===== config.mk =====
export PLATFORM = ihp-sg13g2
export DESIGN_NAME = sobel_window_sequencer
export DESIGN_NICKNAME = d
export VERILOG_FILES = /design/src/rtl/sobel_window_sequencer.sv
export SDC_FILE = /design/constraint.sdc
export NUM_CORES = 1
export LEC_CHECK = 0
export BUFFER_PORTS_ARGS = -buffer_cell sg13g2_buf_2
export CAP_MARGIN = 30
export CORE_MARGIN = 30
export CORE_UTILIZATION = 62
export CTS_BUF_LIST = sg13g2_buf_2 sg13g2_buf_4 sg13g2_buf_8
export DETAILED_ROUTE_END_ITERATION = 8
export GPL_TIMING_DRIVEN = 1
export PLACE_DENSITY = 0.84
export SLEW_MARGIN = 15
export SYNTH_ARGS = -nofsm -noshare
export SYNTH_HDL_FRONTEND = slang
export SYNTH_SLANG_ARGS = --single-unit

===== constraint.sdc =====
create_clock -name clk -period 4.4 [get_ports clk]
set_input_delay 0.88 -clock clk [delete_from_list [all_inputs] [get_ports clk]]
set_output_delay 0.88 -clock clk [all_outputs]
set_load 0.02 [all_outputs]

===== src/rtl/sobel_window_sequencer.sv =====
`default_nettype none
// ============================================================================
// Module  : sobel_window_sequencer
// Brief   : Builds 3x3 windows from a raster stream and packs the operands.
//           Sequences the shared start/done handshake of two Sobel cores and
//           emits their averaged result and the frame maximum.
// Revision: 1.0  initial release
// ============================================================================
module sobel_window_sequencer #(
  parameter int COLS = 50,
  parameter int ROWS = 50
) (
  input  logic        clk,
  input  logic        reset,
  input  logic [7:0]  pix_in,
  input  logic        pix_valid,
  output logic        pix_ready,
  output logic        core_start,
  input  logic        core_done,
  output logic [47:0] x_ops,
  output logic [47:0] y_ops,
  input  logic [7:0]  x_res,
  input  logic [7:0]  y_res,
  output logic [7:0]  edge_out,
  output logic        edge_valid,
  output logic [7:0]  edge_max,
  output logic        frame_done
);

  localparam int CW = $clog2(COLS);
  localparam int RW = $clog2(ROWS);

  typedef enum logic [1:0] {
    S_FILL = 2'd0,
    S_RUN  = 2'd1,
    S_EMIT = 2'd2
  } state_t;

  state_t      state_q, state_d;
  logic [CW-1:0] col_q, col_d;
  logic [RW-1:0] row_q, row_d;
  logic        done_q, done_d;
  logic        last_q, last_d;
  logic [47:0] x_ops_q, x_ops_d, y_ops_q, y_ops_d;
  logic [7:0]  edge_out_q, edge_out_d, edge_max_q, edge_max_d;
  // Window history: *1 holds column col-1, *2 holds column col-2.
  logic [7:0]  t1_q, t1_d, t2_q, t2_d;
  logic [7:0]  m1_q, m1_d, m2_q, m2_d;
  logic [7:0]  b1_q, b1_d, b2_q, b2_d;

  logic [7:0]  lb1_mem [COLS];  // row-1
  logic [7:0]  lb2_mem [COLS];  // row-2

  logic        accept;
  logic [7:0]  up_pix, mid_pix, edge_new;

  assign accept   = pix_valid && (state_q == S_FILL);
  assign up_pix   = lb2_mem[col_q];
  assign mid_pix  = lb1_mem[col_q];
  assign edge_new = 8'(({1'b0, x_res} + {1'b0, y_res}) >> 1);

  always_comb begin
    state_d    = state_q;
    col_d      = col_q;
    row_d      = row_q;
    done_d     = core_done;
    last_d     = last_q;
    x_ops_d    = x_ops_q;
    y_ops_d    = y_ops_q;
    edge_out_d = edge_out_q;
    edge_max_d = edge_max_q;
    t1_d = t1_q; t2_d = t2_q;
    m1_d = m1_q; m2_d = m2_q;
    b1_d = b1_q; b2_d = b2_q;
    case (state_q)
      S_FILL: begin
        if (accept) begin
          t2_d = t1_q; t1_d = up_pix;
          m2_d = m1_q; m1_d = mid_pix;
          b2_d = b1_q; b1_d = pix_in;
          if (col_q == CW'(COLS - 1)) begin
            col_d = '0;
            row_d = (row_q == RW'(ROWS - 1)) ? '0 : row_q + RW'(1);
          end else begin
            col_d = col_q + CW'(1);
          end
          if (row_q == '0 && col_q == '0)
            edge_max_d = 8'd0;
          if (row_q >= RW'(2) && col_q >= CW'(2)) begin
            x_ops_d = {b2_q, m2_q, t2_q, pix_in, mid_pix, up_pix};
            y_ops_d = {pix_in, b1_q, b2_q, up_pix, t1_q, t2_q};
            last_d  = (row_q == RW'(ROWS - 1)) && (col_q == CW'(COLS - 1));
            state_d = S_RUN;
          end
        end
      end
      S_RUN: begin
        // done_q tracks core_done in every state, so a level left high from
        // the previous window never looks like a fresh rising edge here.
        if (core_done && !done_q) begin
          edge_out_d = edge_new;
          if (edge_new > edge_max_q)
            edge_max_d = edge_new;
          state_d = S_EMIT;
        end
      end
      S_EMIT:  state_d = S_FILL;
      default: state_d = S_FILL;
    endcase
  end

  always_ff @(posedge clk or posedge reset) begin
    if (reset) begin
      state_q    <= S_FILL;
      col_q      <= '0;
      row_q      <= '0;
      done_q     <= 1'b0;
      last_q     <= 1'b0;
      x_ops_q    <= '0;
      y_ops_q    <= '0;
      edge_out_q <= '0;
      edge_max_q <= '0;
      t1_q <= '0; t2_q <= '0;
      m1_q <= '0; m2_q <= '0;
      b1_q <= '0; b2_q <= '0;
    end else begin
      state_q    <= state_d;
      col_q      <= col_d;
      row_q      <= row_d;
      done_q     <= done_d;
      last_q     <= last_d;
      x_ops_q    <= x_ops_d;
      y_ops_q    <= y_ops_d;
      edge_out_q <= edge_out_d;
      edge_max_q <= edge_max_d;
      t1_q <= t1_d; t2_q <= t2_d;
      m1_q <= m1_d; m2_q <= m2_d;
      b1_q <= b1_d; b2_q <= b2_d;
    end
  end

  always_ff @(posedge clk) begin
    if (accept) begin
      lb2_mem[col_q] <= mid_pix;
      lb1_mem[col_q] <= pix_in;
    end
  end

  assign pix_ready  = (state_q == S_FILL);
  assign core_start = (state_q != S_RUN);
  assign edge_valid = (state_q == S_EMIT);
  assign frame_done = (state_q == S_EMIT) && last_q;
  assign x_ops      = x_ops_q;
  assign y_ops      = y_ops_q;
  assign edge_out   = edge_out_q;
  assign edge_max   = edge_max_q;

endmodule
`default_nettype wire

==> flow_metrics.env, run 1 <==
export IMPL_fp_dieW_um=416
export IMPL_grt_pass1_vias=31251
export IMPL_reg2reg_from="col_q[1]"
export IMPL_maxCapViolCount=0
export IMPL_grtUsageTotal_pct=11.9
export IMPL_reg2regPathDepth=10
export IMPL_drtIter0Drc=2305
export IMPL_place_congestion=0.529
export IMPL_finalCriticalPeriod_ps=3490
export IMPL_dieArea_um2=173000
export IMPL_ys_seq_elements=944
export IMPL_worst_r2r_endpoint="lb2_mem[1][1]"
export IMPL_hold_viol=0
export IMPL_cts_tree="done"
export IMPL_synth_seq_area_share_pct=58.9
export IMPL_syn_inst=3622
export IMPL_r2r_slack_ps=910
export IMPL_setup_tns_ps=0
export IMPL_fp_dieH_um=416
export IMPL_fin_nets=4784
export IMPL_synth_distinct_cells=36
export IMPL_vdd_ir_drop_max_v=0.00587
export IMPL_antenna_found_initial=0
export IMPL_place_area_um2=85200
export IMPL_crit_arrival_ps=3800
export IMPL_synth_area_um2=78500
export IMPL_hp_start="lb2_mem[32][1]"
export IMPL_avgRoutedWirePerCell_um=33.9
export IMPL_synth_flop_cell="dfrbpq_1"
export IMPL_syn2layout_area_growth_pct=13.8
export IMPL_port_buffers=143
export IMPL_grt_max_degree=17
export IMPL_worstSkewPairLatency_ps=450
export IMPL_vias=30784
export IMPL_post_cts_setup_buffers=0
export IMPL_p_leak_nw=2890
export IMPL_crit_type="flop to flop"
export IMPL_core_rowCount=94
export IMPL_num_antenna_cells=0
export IMPL_grt_first_pass_wirelength_um=240000
export IMPL_power_density_nw_per_um2=324
export IMPL_finalMaxSlewViolations=0
export IMPL_final_setup_viol_count=0
export IMPL_endpoint_kind="flop"
export IMPL_hp_class="flop to flop"
export IMPL_violations="max-fanout violations"
export IMPL_max_freq_mhz=287
export IMPL_status="finished, violations left"
export IMPL_hold_end="lb2_mem[32][1]"
export IMPL_rsz0062_at_grt="no"
export IMPL_cts_sinks=944
export IMPL_critPathMaxFanout=8
export IMPL_dpl_hpwl_um=123000
export IMPL_finalInstanceArea_um2=89400
export IMPL_drv_fanout=1
export IMPL_final_antenna_net_count=0
export IMPL_period_share_pct=79.3
export IMPL_ys_warn_count=1
export IMPL_skew_ps=21.6
export IMPL_drive_above_1_share_pct=7.14
export IMPL_hold_path_depth=2
export IMPL_clkSlewWorstSetupHoldPaths_ps=30
export IMPL_cts_resized=0
export IMPL_dr_pass1_iters=7
export IMPL_drc=0
export IMPL_worst_pin_slew_ps=1020
export IMPL_coreArea_um2=126000
export IMPL_tapCellCount=0
export IMPL_pin_count=144
export IMPL_initial_utilization_pct=62.2
export IMPL_cts_buffer_depth=4
export IMPL_start_kind="flop"
export IMPL_avgViaCountPerCell=6.46
export IMPL_grt_overflow_total=0
export IMPL_avgSynthCellArea_um2=21.7
export IMPL_cts_buffers=167
export IMPL_clockRootBuffer="buf_8"
export IMPL_cts_hold_buffers_added=0
export IMPL_wl_um=162000
export IMPL_slew_headroom_pct=59.2
export IMPL_crit_required_ps=4710
export IMPL_h_tree_depth=5
[cells in the final DEF, fill, tap and decap left out, drive strengths merged, types with 5 or more instances in the layout]
cell    synthesis  routed
mux4          108     108
nand2b          6       6
a21o           15      15
buf           443     786
a21oi         345     345
xnor2          10      10
nand4          13      13
o21ai         214     214
nor2          375     375
nand3          34      34
nor2b          12      12
mux2          596     596
tiehi           1     800
nor3           25      25
nor4           12      12
and2           27      27
dfrbpq        944     944
or3             5       5
a221oi         48      48
inv            19      19
nand2         223     223
xor2            7       7
a22oi         128     128
[stage by stage]
step	total power [mW]	cells	util (%)	hold WS (ps)	setup WS, ps
after floorplan	21.2	4421	-	261	856
after global placement	23.5	4587	67.5	271	1070
after detailed placement	23.8	4587	67.5	277	1100
after CTS	28.9	4764	70.8	285	1070
after global routing	30.0	4764	70.8	298	822
final	29.0	4764	70.8	282	911
[report_power, final]
| group | internal (mW) | switching, mW |
|---|---|---|
| clock | 2.96 | 2.20 |
| combinational | 3.40 | 4.32 |
| sequential | 15.2 | 0.943 |
[registers in the layout, summed over array words and instances (netlist names)]
name / count
row_q: 6
edge_out: 8
b2_q: 8
m2_q: 8
y_ops: 17
t1_q: 8
col_q: 6
m1_q: 8
done_q: 1
lb1_mem: 400
t2_q: 8
lb2_mem: 400
edge_max: 8
x_ops: 47
last_q: 1
state_q: 2
b1_q: 8
[critical path, stage by stage (launching register included)]
cell and delay (ps):
dfrbpq_1 240, buf_1 220, buf_1 260, nor2_1 430, buf_1 380, nand3_1 610
nor2_1 540, buf_1 280, buf_1 250, nor2_1 70, a21oi_1 80
[logic make-up after synthesis]
| group | count (synthesis) | share of synthesized area [%] |
|---|---|---|
| XOR/XNOR | 17 | 0.314 |
| buffers and inverters | 462 | 5.00 |
| other | 1 | 0.00925 |
| multiplexers | 704 | 19.0 |
| flip-flops | 944 | 58.9 |
| AND/OR/NAND/NOR | 744 | 7.38 |
| AO/OA/AOI/OAI | 750 | 9.36 |
[routing by layer]
layer   share of wire [%]  wire (um)  track usage [%]
Metal5               0.39        627           0.0414
Metal4                6.2      10000             1.06
Metal3                 45      72900             19.6
Metal2                 48      78100             27.8
[synth_stat cells (3+ instances only)]
cell type	n	area share, %
nand4_1	13	0.18
and4_1	3	0.055
nand2b_1	6	0.069
and2_1	27	0.31
o21ai_1	214	2.5
a21o_1	15	0.24
and3_1	4	0.065
nor2b_1	12	0.14
nor4_1	12	0.17
or3_1	3	0.049
dfrbpq_1	944	59
nand2_1	222	2.1
nor2_1	373	3.4
a22oi_1	128	1.8
inv_1	19	0.13
mux2_1	596	14
a221oi_1	48	0.89
a21oi_1	345	4.0
buf_1	275	2.5
buf_2	136	1.6
mux4_1	108	5.2
nand3_1	34	0.39
nor3_1	25	0.29
xnor2_1	10	0.18
buf_8	11	0.33
buf_4	20	0.37
xor2_1	7	0.13
[layout make-up]
cell class              instances  area [um2]
tie cells                     800        5810
fillers                      5189       36900
clock buffers                 177        4170
flip-flops and latches        944       46200
multi-input cells            2215       28300
repair buffers                609        4700
inverters                      19         103
[worst max path at each step]
stage / startpoint / to
3_5_place_dp: col_q[1] / lb2_mem[1][1]
3_3_place_gp: col_q[1] / lb2_mem[1][1]
4_1_cts: col_q[1] / lb2_mem[1][1]
5_1_grt: col_q[1] / lb2_mem[1][1]
6_report: col_q[1] / lb2_mem[1][1]
2_1_floorplan: reset / b1_q[0]
(Power assumes the default switching activity.)
==> run 2, diff against run 1 <==
CORE_UTILIZATION = 56   (was 62)
PLACE_DENSITY = 0.79   (was 0.84)
clock period = 2.9 ns   (was 4.4 ns; I/O delays follow)
==> run 2 against run 1 <==
Against the previous run: the flow still finishes with violations (max-fanout violations); maximum frequency increased by 32%; non-clock buffer count up 91; sequential cell count unchanged; clock-buffer cell count unchanged; die area increased by 9.1%; worst setup slack worse by 660 ps; first-iteration DRC count fell by 12%; power is 53% higher; cell count grew 1.9%.
==> flow_metrics.env, run 2 (synthesis gave the netlist of run 1 again) <==
export IMPL_syn2layout_area_growth_pct=15.2
export IMPL_crit_type="flop to flop"
export IMPL_h_tree_depth=5
export IMPL_wl_um=161000
export IMPL_finalCriticalPeriod_ps=2650
export IMPL_metal3WireLength_um=72800
export IMPL_power_density_nw_per_um2=490
export IMPL_critPathSlowestCell="nor4_1"
export IMPL_drc=0
export IMPL_pin_count=144
export IMPL_critPathMaxFanout=8
export IMPL_fp_dieH_um=434
export IMPL_avgRoutedWirePerCell_um=33.2
export IMPL_cts_resized=0
export IMPL_clockRootBuffer="buf_8"
export IMPL_cts_sinks=944
export IMPL_wl_metal4_um=9130
export IMPL_final_cell_mix="944 x dfrbpq_1, 800 x tiehi, 596 x mux2_1"
export IMPL_place_congestion=0.546
export IMPL_antenna_found_initial=0
export IMPL_grt_max_degree=17
export IMPL_worst_pin_slew_ps=776
export IMPL_start_kind="flop"
export IMPL_setup_tns_ps=0
export IMPL_slew_headroom_pct=69.1
export IMPL_drtIter0Drc=2039
export IMPL_layout_commonest_cell="dfrbpq_1"
export IMPL_avgViaCountPerCell=6.33
export IMPL_violations="max-fanout violations"
export IMPL_vdd_ir_drop_max_v=0.0133
export IMPL_r2r_slack_ps=250
export IMPL_path_delay_family="buffers and inverters"
export IMPL_tapCellCount=0
export IMPL_reg2reg_from="col_q[1]"
export IMPL_dr_pass1_iters=8
export IMPL_finalInstanceArea_um2=90400
export IMPL_final_antenna_net_count=0
export IMPL_hp_start="core_done"
export IMPL_period_share_pct=91.3
export IMPL_coreArea_um2=139000
export IMPL_layoutNonFillerInstCount=4855
export IMPL_place_ws_ps=284
export IMPL_hp_class="primary input to flop"
export IMPL_fp_dieW_um=434
export IMPL_core_rowCount=98
export IMPL_endpoint_kind="flop"
export IMPL_drv_fanout=1
export IMPL_hold_path_depth=1
export IMPL_grt_first_pass_wirelength_um=239000
export IMPL_num_antenna_cells=0
export IMPL_final_core_util_pct=65.3
export IMPL_fin_nets=4875
export IMPL_cts_buffer_depth=4
export IMPL_place_area_um2=86200
export IMPL_crit_path_cell_trace="buf_2 -> inv_1 -> buf_2 -> buf_1 -> mux2_1 -> a22oi_1 -> o21ai_1 -> nor4_1 -> buf_8 -> buf_1 -> a21oi_1"
export IMPL_wl_metal2_um=78700
export IMPL_rsz0062_at_grt="no"
export IMPL_worstSkewPairLatency_ps=450
export IMPL_cts_buffers=167
export IMPL_dieArea_um2=189000
export IMPL_maxCapViolCount=0
export IMPL_post_place_cells=4678
export IMPL_dpl_hpwl_um=123000
export IMPL_grtUsageTotal_pct=10.8
export IMPL_cts_hold_buffers_added=0
export IMPL_p_leak_nw=3570
export IMPL_hold_viol=0
export IMPL_status="finished, violations left"
export IMPL_drive_above_1_share_pct=8.71
export IMPL_port_buffers=143
export IMPL_initial_utilization_pct=56.7
export IMPL_fin_ws_ps=253
export IMPL_cts_tree="done"
export IMPL_skew_ps=17.1
export IMPL_post_cts_setup_buffers=0
export IMPL_critPathBufInv=6
export IMPL_critical_path_max_stage_delay_ps=340
export IMPL_crit_arrival_ps=2960
export IMPL_grt_overflow_total=0
export IMPL_grt_pass1_vias=31307
export IMPL_hold_end="done_q"
export IMPL_clkSlewWorstSetupHoldPaths_ps=40
export IMPL_crit_required_ps=3210
export IMPL_reg2regPathDepth=11
export IMPL_worst_r2r_endpoint="lb2_mem[39][3]"
export IMPL_max_freq_mhz=378
export IMPL_finalMaxSlewViolations=0
export IMPL_vias=30731
export IMPL_final_setup_viol_count=0
-- run 2: cell types whose count changed in the layout (fill, tap and decap cells not counted), sizes merged --
| cell | before | now |
|---|---|---|
| buf | 786 | 877 |
-- run 2: area by class of cell --
class / instances / area (um2)
clock buffer: 177 / 4170
tie: 800 / 5810
multi-input combinational: 2215 / 28300
fill: 6289 / 48100
inverter: 19 / 105
timing repair buffer: 700 / 5760
sequential: 944 / 46200
-- run 2: where the power goes --
group          internal [mW]  total, mW  switching, mW
Sequential              23.0       24.4           1.38
Clock                   4.50       7.85           3.35
Combinational           5.42       12.0           6.61
-- run 2: stage by stage --
step	hold slack [ps]	total power, mW
2_1_floorplan	261	32.2
3_3_place_gp	271	36.1
3_5_place_dp	275	36.4
4_1_cts	161	44.2
5_1_grt	139	45.8
6_report	233	44.3
-- run 2: worst max path at each step --
stage / startpoint / depth (start not counted) / slack [ps] / end
global placement: x_res[1] / 11 / 350 / edge_max[3]
floorplan: x_res[1] / 15 / 630 / edge_max[0]
CTS: col_q[1] / 11 / 320 / lb2_mem[39][3]
finish: col_q[1] / 11 / 250 / lb2_mem[39][3]
detailed placement: y_res[2] / 12 / 280 / edge_max[5]
global route: col_q[1] / 11 / 170 / lb2_mem[39][3]
-- run 2: routing by layer --
metal / vias up / global-route usage [%] / part of all wire, %
Metal1: 15306 / - / -
Metal2: 14290 / 25.5 / 49
Metal3: 1097 / 17.6 / 45
Metal4: 38 / 0.730 / 5.7
Metal5: - / 0.0179 / 0.17
==> run 3, diff against run 2 <==
CAP_MARGIN = default   (was 30)
CORE_MARGIN = 20   (was 30)
==> run 3 against run 2 <==
Against the previous run: the flow still finishes with violations (max-fanout violations); sequential cell count is the same; largest cell class unchanged; clock power is essentially flat; power fell by 0.26%.
==> flow_metrics.env, run 3 (synthesis gave the netlist of run 1 again) <==
export IMPL_finalMaxSlewViolations=0
export IMPL_cts_sinks=944
export IMPL_wl_um=161000
export IMPL_clockRootBuffer="buf_8"
export IMPL_h_tree_depth=5
export IMPL_hold_viol=0
export IMPL_fp_dieH_um=414
export IMPL_crit_type="flop to flop"
export IMPL_dpl_hpwl_um=123000
export IMPL_clkSlewWorstSetupHoldPaths_ps=30
export IMPL_dr_pass1_iters=5
export IMPL_dieArea_um2=172000
export IMPL_n_fill_cell=6319
export IMPL_place_congestion=0.534
export IMPL_finalCriticalPeriod_ps=2590
export IMPL_status="finished, violations left"
export IMPL_drtIter0Drc=1966
export IMPL_final_core_util_pct=65.2
export IMPL_final_cell_mix="944 x dfrbpq_1, 800 x tiehi, 596 x mux2_1"
export IMPL_violations="max-fanout violations"
export IMPL_vias=30676
export IMPL_fp_dieW_um=414
export IMPL_max_freq_mhz=387
export IMPL_coreArea_um2=139000
export IMPL_endpoint_kind="flop"
export IMPL_cts_tree="done"
export IMPL_power_internal_mw=32.9
export IMPL_vdd_ir_drop_max_v=0.00815
export IMPL_pwr_share_comb_pct=26.8
export IMPL_antenna_found_initial=0
export IMPL_power_switching_mw=11.3
export IMPL_slew_headroom_pct=73.2
export IMPL_syn2layout_area_growth_pct=15.0
export IMPL_fin_nets=4872
export IMPL_grt_overflow_total=0
export IMPL_p_seq_share_pct=55.3
export IMPL_p_leak_nw=3580
export IMPL_avgViaCountPerCell=6.32
export IMPL_rsz0062_at_grt="no"
export IMPL_cts_hold_buffers_added=0
export IMPL_start_kind="flop"
export IMPL_num_antenna_cells=0
export IMPL_final_antenna_net_count=0
export IMPL_power_share_switching_pct=25.6
export IMPL_core_rowCount=98
export IMPL_grtUsageTotal_pct=11.9
export IMPL_layout_commonest_cell="dfrbpq_1"
export IMPL_final_setup_viol_count=0
export IMPL_critPathMaxFanout=8
export IMPL_drv_fanout=1
export IMPL_worst_pin_slew_ps=673
export IMPL_grt_first_pass_wirelength_um=239000
export IMPL_setup_tns_ps=0
export IMPL_worstSkewPairLatency_ps=450
export IMPL_avgRoutedWirePerCell_um=33.2
export IMPL_post_cts_setup_buffers=0
export IMPL_initial_utilization_pct=56.7
export IMPL_hp_class="primary input to flop"
export IMPL_skew_ps=19.6
export IMPL_cts_buffer_depth=4
export IMPL_clkPwrFrac_pct=17.9
export IMPL_grt_pass1_vias=31405
export IMPL_drc=0
export IMPL_cts_buffers=168
export IMPL_crit_required_ps=3210
export IMPL_crit_arrival_ps=2900
export IMPL_power_density_nw_per_um2=489
export IMPL_tapCellCount=0
export IMPL_grt_max_degree=17
export IMPL_pin_count=144
export IMPL_period_share_pct=89.2
export IMPL_maxCapViolCount=0
export IMPL_drive_above_1_share_pct=8.45
export IMPL_port_buffers=143
export IMPL_cts_resized=0
==> run 3: layout make-up <==
class                   instances  area (um2)  share of cell area [%]
tie cells                     800        5810                    6.43
inverters                      19         105                   0.117
clock inverters                 3        29.0                  0.0321
repair buffers                696        5630                    6.24
flip-flops and latches        944       46200                    51.2
clock buffers                 177        4170                    4.62
multi-input cells            2215       28300                    31.4
==> run 3: metal layers <==
metal	vias up	track usage, %	wire length, um
Metal3	892	19.4	72600
Metal1	15301	-	-
Metal4	47	0.709	8060
Metal2	14436	28.2	79600
Metal5	-	0.0967	595
==> run 3: worst max-delay path, stage by stage (launching register included) <==
cell and delay [ps]:
dfrbpq_1 240, buf_1 260, buf_1 200, buf_1 260, mux2_1 220, a22oi_1 110
a21oi_1 100, a21oi_1 200, o21ai_1 110, nor3_1 190, buf_4 230, buf_1 230
a21oi_1 110
==> run 3: worst paths after layout <==
kind                             endpoint      startpoint  cells after the start  slack [ps]
max                        lb2_mem[37][7]        col_q[1]                     12         310
min                                done_q       core_done                      1         230
max reg2reg                lb2_mem[37][7]        col_q[1]                     12         310
min reg2reg                lb2_mem[42][3]  lb2_mem[42][3]                      2         280
max in group asynchronous       x_ops[32]           reset                      5        1750
min in group asynchronous       y_ops[39]           reset                      3         540
==> run 3: power by group through the flow <==
stage / Clock, mW / Combinational, mW / Sequential (mW)
floorplan: 0 / 7.87 / 24.3
global placement: 0 / 11.5 / 24.5
detailed placement: 0 / 11.7 / 24.6
finish: 7.88 / 11.8 / 24.4
global route: 8.34 / 12.7 / 24.7
CTS: 7.86 / 11.7 / 24.4
==> run 3: metrics by stage <==
stage / instances / cell area [um2] / worst slack, ps / hold WS (ps) / power [mW]
finish: 4854 / 90300 / 313 / 229 / 44.2
detailed placement: 4674 / 86100 / 319 / 275 / 36.3
global route: 4854 / 90300 / 144 / 125 / 45.7
global placement: 4674 / 86100 / 343 / 270 / 35.9
CTS: 4854 / 90300 / 381 / 162 / 44.0
floorplan: 4421 / 84300 / 633 / 261 / 32.2
